`src/rtl/urisc_param.sv`:
```
// -----------------------------------------------------------------------------
// urisc_param
// One-instruction (subtract-and-branch-if-negative) processor core with
// parametrised data width, register count and program address width.
//
// Each instruction runs FE -> LD -> DC -> EX. Register 0 is the input port:
// reading it returns in_data, and it is never written. Register NREG-1 drives
// the output port through a valid/ready handshake. A word with rd==rs and
// mode==1 is HALT and parks the core until reset.
//
// Instruction word (IW = 2*RA+1+AW bits): { rd[RA], rs[RA], mode, addr[AW] }
//
// Ports
//   clk        in   1   system clock, rising edge
//   reset      in   1   asynchronous, active-high reset
//   imem_addr  out  AW  program address (always equals pc)
//   imem_data  in   IW  program word, valid one cycle after imem_addr
//   in_data    in   DW  input port data (register 0 reads)
//   in_valid   in   1   in_data valid
//   in_ready   out  1   core consumes in_data this cycle (combinational)
//   out_data   out  DW  output port, mirrors r[NREG-1]
//   out_valid  out  1   new out_data pending
//   out_ready  in   1   sink accepts out_data
//   halted     out  1   core stopped on HALT
//   jump       out  1   branch taken by last executed instruction
//   dif        out  DW  low DW bits of last result
// -----------------------------------------------------------------------------
module urisc_param #(
  parameter int DW         = 8,
  parameter int RA         = 4,
  parameter int AW         = 7,
  parameter int REL_SIGNED = 0,
  localparam int IW        = 2 * RA + 1 + AW,
  localparam int NREG      = 2 ** RA
) (
  input  logic          clk,
  input  logic          reset,
  output logic [AW-1:0] imem_addr,
  input  logic [IW-1:0] imem_data,
  input  logic [DW-1:0] in_data,
  input  logic          in_valid,
  output logic          in_ready,
  output logic [DW-1:0] out_data,
  output logic          out_valid,
  input  logic          out_ready,
  output logic          halted,
  output logic          jump,
  output logic [DW-1:0] dif
);

  typedef enum logic [2:0] {FE, LD, DC, EX, HLT} state_t;

  state_t        state;
  logic [AW-1:0] pc;
  logic [IW-1:0] ir;

  // Decoded fields, latched in DC and held stable for the whole EX stall.
  logic [RA-1:0] rd;
  logic [RA-1:0] rs;
  logic          mode;
  logic [AW-1:0] addr;

  logic [DW-1:0] r [NREG];

  logic [RA-1:0] ir_rd;
  logic [RA-1:0] ir_rs;
  logic          halt_word;
  logic [DW-1:0] a;
  logic [DW-1:0] b;
  logic [DW:0]   result;
  logic          need_i;
  logic          blk_o;
  logic          complete;
  logic [AW-1:0] pc_rel;
  logic [AW-1:0] pc_next;

  assign imem_addr = pc;
  assign out_data  = r[NREG-1];

  assign ir_rd     = ir[IW-1 -: RA];
  assign ir_rs     = ir[IW-1-RA -: RA];
  assign halt_word = (ir_rd == ir_rs) && ir[AW];

  // Register 0 aliases the input port on either operand.
  assign a = (rd == '0) ? in_data : r[rd];
  assign b = (rs == '0) ? in_data : r[rs];

  // One guard bit so the sign of the true difference survives overflow.
  assign result = {a[DW-1], a} - {b[DW-1], b};

  assign need_i   = (rd == '0) || (rs == '0);
  assign blk_o    = (rd == '1) && out_valid && !out_ready;
  assign in_ready = (state == EX) && need_i && !blk_o;
  assign complete = (state == EX) && !blk_o && (!need_i || in_valid);

  // At width AW a sign-extended and a zero-extended offset wrap to the same
  // pc; both forms are kept so the intent of each mode stays explicit.
  assign pc_rel  = (REL_SIGNED != 0) ? AW'($signed(pc) + $signed(addr))
                                     : AW'(pc + addr);
  assign pc_next = !result[DW] ? AW'(pc + AW'(1))
                 : mode        ? addr
                 :               pc_rel;

  // NOTE: every sequential assignment below is non-blocking so all state
  // updates in a cycle see the values from before the clock edge.
  always_ff @(posedge clk or posedge reset) begin
    if (reset) begin
      state     <= FE;
      pc        <= '0;
      ir        <= '0;
      rd        <= '0;
      rs        <= '0;
      mode      <= 1'b0;
      addr      <= '0;
      // NOTE: the register file is reset on purpose; -1 in every register is
      // the architected power-up value and out_data depends on it.
      for (int i = 0; i < NREG; i++) r[i] <= '1;
      out_valid <= 1'b0;
      halted    <= 1'b0;
      jump      <= 1'b0;
      dif       <= '0;
    end else begin
      // An accepted output clears; a completing write below overrides this.
      if (out_valid && out_ready) out_valid <= 1'b0;

      unique case (state)
        FE: state <= LD;
        LD: begin
          ir    <= imem_data;
          state <= DC;
        end
        DC: begin
          rd   <= ir_rd;
          rs   <= ir_rs;
          mode <= ir[AW];
          addr <= ir[AW-1:0];
          if (halt_word) begin
            halted <= 1'b1;
            state  <= HLT;
          end else begin
            state  <= EX;
          end
        end
        EX: begin
          if (complete) begin
            if (rd != '0) r[rd] <= result[DW-1:0];
            if (rd == '1) out_valid <= 1'b1;
            jump  <= result[DW];
            dif   <= result[DW-1:0];
            pc    <= pc_next;
            state <= FE;
          end
        end
        HLT:     state <= HLT;
        default: state <= FE;
      endcase
    end
  end

endmodule
```
`config.mk`:
```
export PLATFORM = asap7
export DESIGN_NAME = urisc_param
export DESIGN_NICKNAME = d
export VERILOG_FILES = /design/src/rtl/urisc_param.sv
export SDC_FILE = /design/constraint.sdc
export NUM_CORES = 1
export LEC_CHECK = 0
export BUFFER_PORTS_ARGS = -buffer_cell BUFx2_ASAP7_75t_R
export CORE_ASPECT_RATIO = 1.1
export CORE_MARGIN = 3
export CORE_UTILIZATION = 40
export CORNER = BC
export DETAILED_ROUTE_END_ITERATION = 10
export SLEW_MARGIN = 30
export SYNTH_ARGS = -nofsm -noshare
export SYNTH_HDL_FRONTEND = slang
export SYNTH_SLANG_ARGS = --single-unit
```
`constraint.sdc`:
```
# times in ps, capacitances in fF
create_clock -name clk -period 920 [get_ports clk]
set_input_delay 184 -clock clk [delete_from_list [all_inputs] [get_ports clk]]
set_output_delay 184 -clock clk [all_outputs]
set_load 5 [all_outputs]
```
* After elaboration in Yosys (flattened, before gate mapping) *
Cells that the tools add are included.

operators by class
  divide/modulo/power cells = 0
  mux-type cells = 20
  $add $sub $neg = 3
  bitwise gates (word level) = 2
  $lt $le $gt $ge = 3
  reduce and logical (&&, ||, !) cells = 21
  equality and inequality tests = 7
  multiply operators = 0
  shift operators = 0

operators with widths
  cell                                                        count
  bitwise mux 128 bit                                         1
  binary-select mux 8 bit (select 4 bit)                      2
  two-way mux 8 bit                                           7
  demux 8 bit (select 4 bit)                                  1
  case mux 3 bit (5 select lines)                             1
  two-way mux 7 bit                                           2
  greater-or-equal comparator 5 bit, second input constant    2
  NOT 4 -> 5 bit                                              2
  logical AND 1 bit                                           9
  subtractor 8 x 8 -> 9 bit                                   1
  logical NOT 4 bit                                           2
  adder 7 x 1 -> 7 bit, second input constant                 1
  adder 7 bit                                                 1
  equality test 3 x 2 -> 1 bit, second input constant         2
  two-way mux 3 bit                                           2
  less-than comparator 5 x 1 -> 1 bit, second input constant  1
  equality test 4 bit                                         1
  equality test 4 bit, second input constant                  1
  two-way mux 1 bit                                           4
  AND reduction 2 bit                                         2
  nonzero test 4 bit                                          1
  equality test 3 x 1 -> 1 bit, second input constant         1
  equality test 3 bit, second input constant                  1
  logical NOT 1 bit                                           3
  other kinds (4)                                             5

word-level totals
  output and inout port bits = 27
  memory bits (read-only) = 0
  word-level logic and storage cells = 83
  memory bits (writable) = 0
  memories kept = 0
  register bits after elaboration = 181
  input bits = 28
  latch bits = 0

* Longest topological paths before layout *
Gate-level depths: netlist of run 1.

  depth after elaboration = 8
  mapped depth = 17
  depth with buffers taken out = 15

* Worst setup path before layout of run 1 *
No wires, ideal clock.

  path kind = input-to-reg
  from = in in_data[0]
  to = reg r[71] (netlist bit)
  cell stages on the path = 12
  setup slack = 453.3 ps
  arrival = 451.9 ps
  cells stage by stage = OA222x2 OA211x2 AO21x1 BUFx3 OAI22x1 OA22x2 AO211x2 NAND2x1 FAx1 INVx1 BUFx2 OA21x2

on the way
  word-level cells in the longest chain between the ends = 3

ends and longest elaborated chain
  what                                  RTL line  source
  start, declared                       40        input logic [DW-1:0] in_data,
  two-way mux 8 bit (on tied branches)  85, 86
  subtractor 8 x 8 -> 9 bit (*)         89        assign result = {a[DW-1], a} - {b[DW-1], b};
  bitwise mux 128 bit (*)               146       if (rd != '0) r[rd] <= result[DW-1:0];
  end signal, assigned by index         146
  end, declared                         63        logic [DW-1:0] r [NREG];

Mark *: on every way between the ends. The rest lies on a longest branch, timed or not.
A chain may end at the register's enable or synchronous reset.

* Worst setup path after layout of run 1 *
  from = reg rd[1]
  to = reg r[63] (netlist bit)

on the way
  word-level cells in the longest chain between the ends = 7

ends and longest elaborated chain
  what                                                                          RTL line     source
  start, declared                                                               58           logic [RA-1:0] rd;
  start signal, assigned                                                        133          rd <= ir_rd;
  NOT 4 -> 5 bit (not written as such) or equality test 4 bit (tied branches)   85, 146, 92
  binary-select mux 8 bit (select 4 bit) or logical AND 1 bit (tied branches)   85, 92
  two-way mux 8 bit (not written as such) or logical AND 1 bit (tied branches)  85, 92
  two-way mux 8 bit (not written as such) or logical NOT 1 bit (tied branches)  85, 94
  two-way mux 8 bit or logical AND 1 bit (tied branches)                        85, 94
  subtractor 8 x 8 -> 9 bit or logical AND 1 bit (tied branches)                89, 94
  bitwise mux 128 bit or AND reduction 3 bit (tied branches)                    -

Several ways; a longest one is shown, not always the timed one. The select of a mux whose other input is x is not followed.

==> results of run 1 <==
final timing paths:
check	endpoint	slack (ps)
setup / recovery	r[63]	280
setup reg to reg	r[63]	280
hold reg to reg	halted	37
min in group asynchronous	out_valid	115
hold / removal	halted	37
max in group asynchronous	r[64]	651
sequential cells by signal, summed over array words and instances, names as in the netlist:
register	count
out_valid	1
ir	16
r	112
out_data	8
dif	8
addr	7
mode	1
halted	1
rs	4
state	3
rd	4
jump	1
imem_addr	7
stage by stage:
step           hold slack (ps)  cell area (um2)  util, %
2_1_floorplan            35.93            173.3        -
3_3_place_gp             37.22            173.8    42.69
3_5_place_dp             37.51            173.8    42.69
4_1_cts                  37.79            179.6    44.12
5_1_grt                  39.66            180.9    44.43
6_report                 37.31            180.9    44.43
routing by layer:
metal / part of all wire [%] / track usage [%] / vias to the layer above
M1: - / - / 4216
M6: 0 / 0 / 0
M2: 37 / 15.35 / 6913
M3: 52 / 14.68 / 674
M4: 9.0 / 2.207 / 61
M7: 0 / 0 / -
M5: 2.1 / 1.306 / 0
cells in the mapped netlist (18+ instances only):
library cell and number:
AND3x1 18, AND2x2 29, NOR2x1 19, BUFx2 89, INVx1 96, OA31x2 32, NAND2x1 256, AO21x1 56
OA211x2 110, DFFASRHQNx1 173, OR3x1 51, OA21x2 144
kinds of logic (layout without fill, tap and decap cells):
family | Yosys count | after routing | synth area share, %
AO/OA/AOI/OAI | 397 | 397 | 28.65
XOR/XNOR | 13 | 13 | 1.258
adder cells (fa/ha/maj) | 8 | 8 | 0.9412
other | 1 | 173 | 0.02639
AND/OR/NAND/NOR | 402 | 402 | 21.81
flip-flops | 173 | 173 | 39.56
buffers and inverters | 206 | 193 | 7.749
worst max-delay path, cell delays in order (launching register included):
cell         delay, ps
DFFASRHQNx1         43
BUFx6f              26
NAND2x1            105
OR2x2               45
OAI21x1             10
OA33x2              34
OR3x1               26
OA211x2             27
OA22x2              25
AO211x2             19
NAND2x1             13
FAx1                60
INVx1               52
OA21x2              28
layout make-up:
cell class	instances	share of cell area (%)
Clock buffer	19	2.087
Inverter	98	2.402
Tap cell	156	2.515
Timing Repair Buffer	65	3.191
Sequential cell	173	36.25
Multi-Input combinational cell	820	48.25
Tie cell	173	4.183
Clock inverter	11	1.120
==> results.json, run 1 <==
{
  "status": "finished with violations",
  "violations": "max-slew violations",
  "syn_area_per_cell_um2": 0.1381,
  "layout_common_cells": "256 x NAND2x1, 173 x DFFASRHQNx1, 173 x TIEHIx1",
  "maxSlewViolCount": 47,
  "layout_min_cycle_time_ps": 640.4,
  "start_util_pct": 40.71,
  "ys_seq_area_share_pct": 39.56,
  "grt_overflow": 0,
  "drt_iter0_markers": 255,
  "ff2ff_path_depth": 13,
  "synth_area_leader_cell": "DFFASRHQNx1",
  "m2Wirelength_mm": 1.500,
  "io_buffers": 54,
  "cts_root_buf": "BUFx4",
  "grt_use_total_pct": 6.941,
  "first_pass_iters": 4,
  "area_growth_pct": 9.139,
  "ys_seq_elements": 173,
  "m3_length_mm": 2.077,
  "hold_start": "halted",
  "multiInputGateArea_um2": 87.29,
  "fillCellCount": 2102,
  "clock_latency_ps": 71,
  "mostFrequentLayoutCell": "NAND2x1",
  "path_class": "flop to flop",
  "required_ps": 971,
  "skew_ps": 8.889,
  "hold_class": "flop to flop",
  "cts.clk_slew.worst_paths_ps": 17,
  "gp_congestion": 0.5641,
  "drc_errors": 0,
  "synth_top_area_share_pct": 39.56,
  "slew_headroom_pct": -18.51,
  "syn_area_um2": 165.8,
  "startpoint": "rd[1]",
  "holdBufCountCts": 0,
  "viasPerCell": 7.831,
  "place_hpwl_mm": 2.750,
  "synth_flop_cell": "DFFASRHQNx1",
  "grt_pass1_wl_mm": 6.040,
  "hold_depth": 1,
  "regArea_um2": 65.58,
  "diodes": 0,
  "arrival_ps": 692,
  "start_kind": "flop",
  "core_um2": 407.1,
  "synth-async-reset-ratio_pct": 100.0,
  "wl_per_cell_um": 2.656,
  "antenna_left": 0,
  "r2r-start": "rd[1]",
  "wl_mm": 4.024,
  "worst_slew_pin_slew_ps": 379.2,
  "dp_slack_ps": 333.1,
  "cts_resized": 0,
  "fin_ws_ps": 279.6,
  "postCtsSetupBuffers": 0,
  "die_w_um": 25.41,
  "cts_buffer_depth": 2,
  "die-area_um2": 694.9,
  "vias": 11860,
  "synth_cell_type_count": 45,
  "period_share_pct": 69.60,
  "cp_max_fo": 111,
  "fin_tns_setup_ps": 0,
  "grt_pass1_vias": 10300,
  "cts_tree": "built",
  "wl_m4_um": 361,
  "pin_count": 55,
  "grt_max_degree": 112,
  "dieHeight_um": 27.35,
  "ys_warn_count": 1,
  "dp_cells": 1479,
  "finalNonFillerCells": 1515,
  "rows": 78,
  "synth_cells": 1200,
  "finalHoldViolations": 0,
  "cts.sinks": 173,
  "rsz0062_at_grt": "false",
  "synth_area_leaders": "DFFASRHQNx1 40%, NAND2x1 14%, OA21x2 8.9%, OA211x2 7.7%, OA31x2 4.2%",
  "drive_gt1_share_pct": 32.60,
  "nets": 1383,
  "setup_viol": 0,
  "end_kind": "flop",
  "fmax_mhz": 1562,
  "cap_violations": 0,
  "numCtsBuffers": 17,
  "cts_max_level": 4
}
Power of run 1 is not shown: default switching activity piles up to over one toggle a cycle in this logic, so the estimate is an artifact.
==> inputs of run 2 (changes only) <==
==> constraint.sdc (replaced) <==
# times in ps, capacitances in fF
create_clock -name clk -period 540 [get_ports clk]
set_input_delay 108 -clock clk [delete_from_list [all_inputs] [get_ports clk]]
set_output_delay 108 -clock clk [all_outputs]
set_load 5 [all_outputs]
==> results.json, run 2 (synthesis gave the netlist of run 1 again) <==
{
  "layout_common_cells": "256 x NAND2x1, 173 x DFFASRHQNx1, 173 x TIEHIx1",
  "cap_violations": 0,
  "die_w_um": 25.41,
  "cts.sinks": 173,
  "status": "finished clean",
  "pin_count": 55,
  "mostFrequentLayoutCell": "NAND2x1",
  "grt_pass1_wl_mm": 6.120,
  "hold_class": "flop to flop",
  "area_growth_pct": 10.32,
  "largest_register_ffs": 112,
  "grt_use_total_pct": 7.081,
  "gp_congestion": 0.5648,
  "drc_errors": 0,
  "io_buffers": 54,
  "maxSlewViolCount": 0,
  "clock_latency_ps": 72,
  "required_ps": 593,
  "dr.max_layer_used": "M5",
  "antenna_left": 0,
  "drive_gt1_share_pct": 33.62,
  "rsz0062_at_grt": "false",
  "wl_per_cell_um": 2.703,
  "nets": 1402,
  "die-area_um2": 694.9,
  "fillCellCount": 2169,
  "holdBufCountCts": 0,
  "postCtsSetupBuffers": 0,
  "end_kind": "flop",
  "grt_pass1_vias": 10370,
  "fin_tns_setup_ps": 0,
  "grt_max_degree": 69,
  "fmax_mhz": 2006,
  "vias": 12030,
  "regArea_um2": 65.58,
  "cts_buffer_depth": 2,
  "ff2ff_path_depth": 12,
  "largest-register": "r",
  "cts.clk_slew.worst_paths_ps": 14,
  "largestRegisters": "r x112, ir x16",
  "layout_min_cycle_time_ps": 498.5,
  "cp_max_fo": 33,
  "skew_ps": 11.67,
  "endpoint": "r[55]",
  "startpoint": "rd[0]",
  "drt_iter0_markers": 268,
  "cts_max_level": 4,
  "r2r_end": "r[55]",
  "place_hpwl_mm": 2.899,
  "m2Wirelength_mm": 1.571,
  "rows": 78,
  "numCtsBuffers": 17,
  "cts_tree": "built",
  "setup.reg_to_reg.worst_slack_ps": 41,
  "core_um2": 407.1,
  "period_share_pct": 92.32,
  "start_util_pct": 40.71,
  "cts_root_buf": "BUFx4",
  "path_class": "flop to flop",
  "first_pass_iters": 4,
  "setup_viol": 0,
  "wl_m4_um": 389,
  "wl_mm": 4.152,
  "finalHoldViolations": 0,
  "arrival_ps": 552,
  "start_kind": "flop",
  "slew_headroom_pct": 34.39,
  "r2r-start": "rd[0]",
  "dieHeight_um": 27.35,
  "diodes": 0,
  "viasPerCell": 7.835,
  "multiInputGateArea_um2": 87.29,
  "worst_slew_pin_slew_ps": 209.9,
  "grt_overflow": 0,
  "cts_resized": 0,
  "m3_length_mm": 2.096
}
-- run 2: metrics by stage --
stage	hold WS, ps	std cells	cell area, um2	utilization, %	setup WS [ps]
after CTS	37.81	1536	182.9	44.91	38.62
final	37.54	1536	182.9	44.91	41.45
after global placement	37.35	1502	176.0	43.24	52.99
after global routing	39.30	1536	182.9	44.91	23.92
after detailed placement	37.48	1504	176.7	43.39	45.15
after floorplan	35.93	1372	173.3	-	129.3
-- run 2: worst max-delay path, stage by stage, from the launching register on --
cell and delay [ps]:
DFFASRHQNx1 65, INVx2 49, OA211x2 51, OA33x2 29, OA211x2 30, AO21x1 29
OAI22x1 17, OA22x2 26, AO211x2 21, NAND2x1 11, FAx1 68, INVx1 52
OA21x2 29
-- run 2: metal layers --
| layer | vias to the layer above | global-route usage, % |
|---|---|---|
| M7 | - | 0 |
| M6 | 0 | 0 |
| M5 | 0 | 1.575 |
| M4 | 67 | 1.920 |
| M3 | 697 | 14.71 |
| M2 | 7014 | 16.05 |
| M1 | 4256 | - |
-- run 2: cell type report --
| type | instances | share of cell area [%] |
|---|---|---|
| Tap cell | 156 | 2.488 |
| Tie cell | 173 | 4.138 |
| Clock inverter | 13 | 1.467 |
| Inverter | 98 | 2.384 |
| Timing Repair Buffer | 84 | 4.003 |
| Clock buffer | 19 | 1.922 |
| Sequential cell | 173 | 35.86 |
| Multi-Input combinational cell | 820 | 47.74 |
-- run 2: worst min-delay path by stage --
stage                     startpoint  endpoint  slack, ps  depth (start not counted)
after floorplan               halted    halted         36                          1
after detailed placement      halted    halted         37                          1
after global routing          halted    halted         39                          1
after CTS                     halted    halted         38                          1
final                         halted    halted         38                          1
after global placement        halted    halted         37                          1
Power of run 2 is left out for the same reason.
==> inputs of run 3 (changes only) <==
--- a/config.mk
+++ b/config.mk
@@ -11,6 +11,7 @@
 export CORE_UTILIZATION = 40
 export CORNER = BC
 export DETAILED_ROUTE_END_ITERATION = 10
+export PLACE_DENSITY_LB_ADDON = 0.05
 export SLEW_MARGIN = 30
 export SYNTH_ARGS = -nofsm -noshare
 export SYNTH_HDL_FRONTEND = slang
==> results.json, run 3 (synthesis gave the netlist of run 1 again) <==
{
  "die-area_um2": 694.9,
  "first_pass_iters": 4,
  "numCtsBuffers": 17,
  "viasPerCell": 7.863,
  "mostFrequentLayoutCell": "NAND2x1",
  "cp_max_fo": 62,
  "clock_latency_ps": 67,
  "io_buffers": 54,
  "vias": 12030,
  "die_w_um": 25.41,
  "cts_tree": "built",
  "dp_slack_ps": 34.23,
  "finalNonFillerCells": 1530,
  "setup.reg_to_reg.worst_slack_ps": 9,
  "holdBufCountCts": 0,
  "slew_headroom_pct": 36.72,
  "cts_root_buf": "BUFx4",
  "cts_buffer_depth": 2,
  "largest_register_ffs": 112,
  "area_growth_pct": 9.596,
  "end_kind": "flop",
  "maxSlewViolCount": 0,
  "cts.sinks": 173,
  "wl_per_cell_um": 2.870,
  "r2r-start": "rs[1]",
  "arrival_ps": 582,
  "postCtsSetupBuffers": 0,
  "drt_iter0_markers": 269,
  "core_um2": 407.1,
  "layout_min_cycle_time_ps": 531.1,
  "largest-register": "r",
  "diodes": 0,
  "place_hpwl_mm": 2.981,
  "layout_common_cells": "256 x NAND2x1, 173 x DFFASRHQNx1, 173 x TIEHIx1",
  "dp_cells": 1495,
  "rsz0062_at_grt": "false",
  "largestRegisters": "r x112, ir x16",
  "pin_count": 55,
  "rows": 78,
  "drive_gt1_share_pct": 33.33,
  "grt_overflow": 0,
  "cts_resized": 0,
  "required_ps": 591,
  "start_kind": "flop",
  "setup_viol": 0,
  "cts.clk_slew.worst_paths_ps": 15,
  "fin_ws_ps": 8.930,
  "path_class": "flop to flop",
  "start_util_pct": 40.71,
  "grt_pass1_vias": 10010,
  "fin_tns_setup_ps": 0,
  "period_share_pct": 98.35,
  "worst_slew_pin_slew_ps": 202.5,
  "skew_ps": 5.238,
  "wl_mm": 4.391,
  "dieHeight_um": 27.35,
  "cap_violations": 0,
  "grt_max_degree": 103,
  "startpoint": "rs[1]",
  "gp_congestion": 0.5676,
  "fmax_mhz": 1883,
  "grt_pass1_wl_mm": 6.380,
  "finalHoldViolations": 0,
  "antenna_left": 0,
  "drc_errors": 0,
  "hold_class": "flop to flop",
  "nets": 1396,
  "status": "finished clean",
  "cts_max_level": 4,
  "grt_use_total_pct": 7.487,
  "hold_start": "halted"
}
-- run 3: cell types whose count changed in the layout (fill, tap and decap cells not counted), sizes merged --
cell	before	now
CKINVDC	6	0
-- run 3: worst max-delay path, stage by stage, from the launching register on --
cell and delay (ps):
DFFASRHQNx1 46, BUFx6f 28, BUFx16f 28, OA211x2 41
OA21x2 18, OR3x1 24, OA211x2 36, OA211x2 31
OA22x2 25, AO211x2 19, NAND2x1 14, FAx1 60
INVx1 55, OA21x2 29
-- run 3: path summary, 6_finish.rpt --
check	end	depth (start not counted)
worst max-delay path	r[39]	13
worst min-delay path	halted	1
worst max register to register	r[39]	13
worst min register to register	halted	1
max in group asynchronous	r[25]	5
min in group asynchronous	dif[6]	2
-- run 3: cell type report --
cell class	count	area (um2)
clock buffer	25	4.680
clock inverter	7	0.6124
fill	2191	225.5
inverter	98	4.359
multi-input combinational	820	87.29
sequential	173	65.58
tap	156	4.549
tie	173	7.567
timing repair buffer	78	7.028
-- run 3: metal layers --
metal  part of all wire [%]  vias to the layer above  global-route usage, %  wire (um)
M7                        0                        -                      0          0
M6                        0                        0                      0          0
M5                      2.5                        0                  1.799        110
M4                      7.4                       63                  1.610        327
M3                       48                      615                  14.67       2106
M2                       42                     7108                  18.29       1847
M1                        -                     4244                      -          -
-- run 3: metrics by stage --
step | utilization (%) | cell area [um2] | hold WS [ps]
6_report | 44.62 | 181.7 | 37.23
5_1_grt | 44.62 | 181.7 | 34.91
4_1_cts | 44.38 | 180.7 | 37.74
3_5_place_dp | 43.08 | 175.4 | 37.51
3_3_place_gp | 43.08 | 175.4 | 37.31
2_1_floorplan | - | 173.3 | 35.93
Power of run 3 is left out for the same reason.
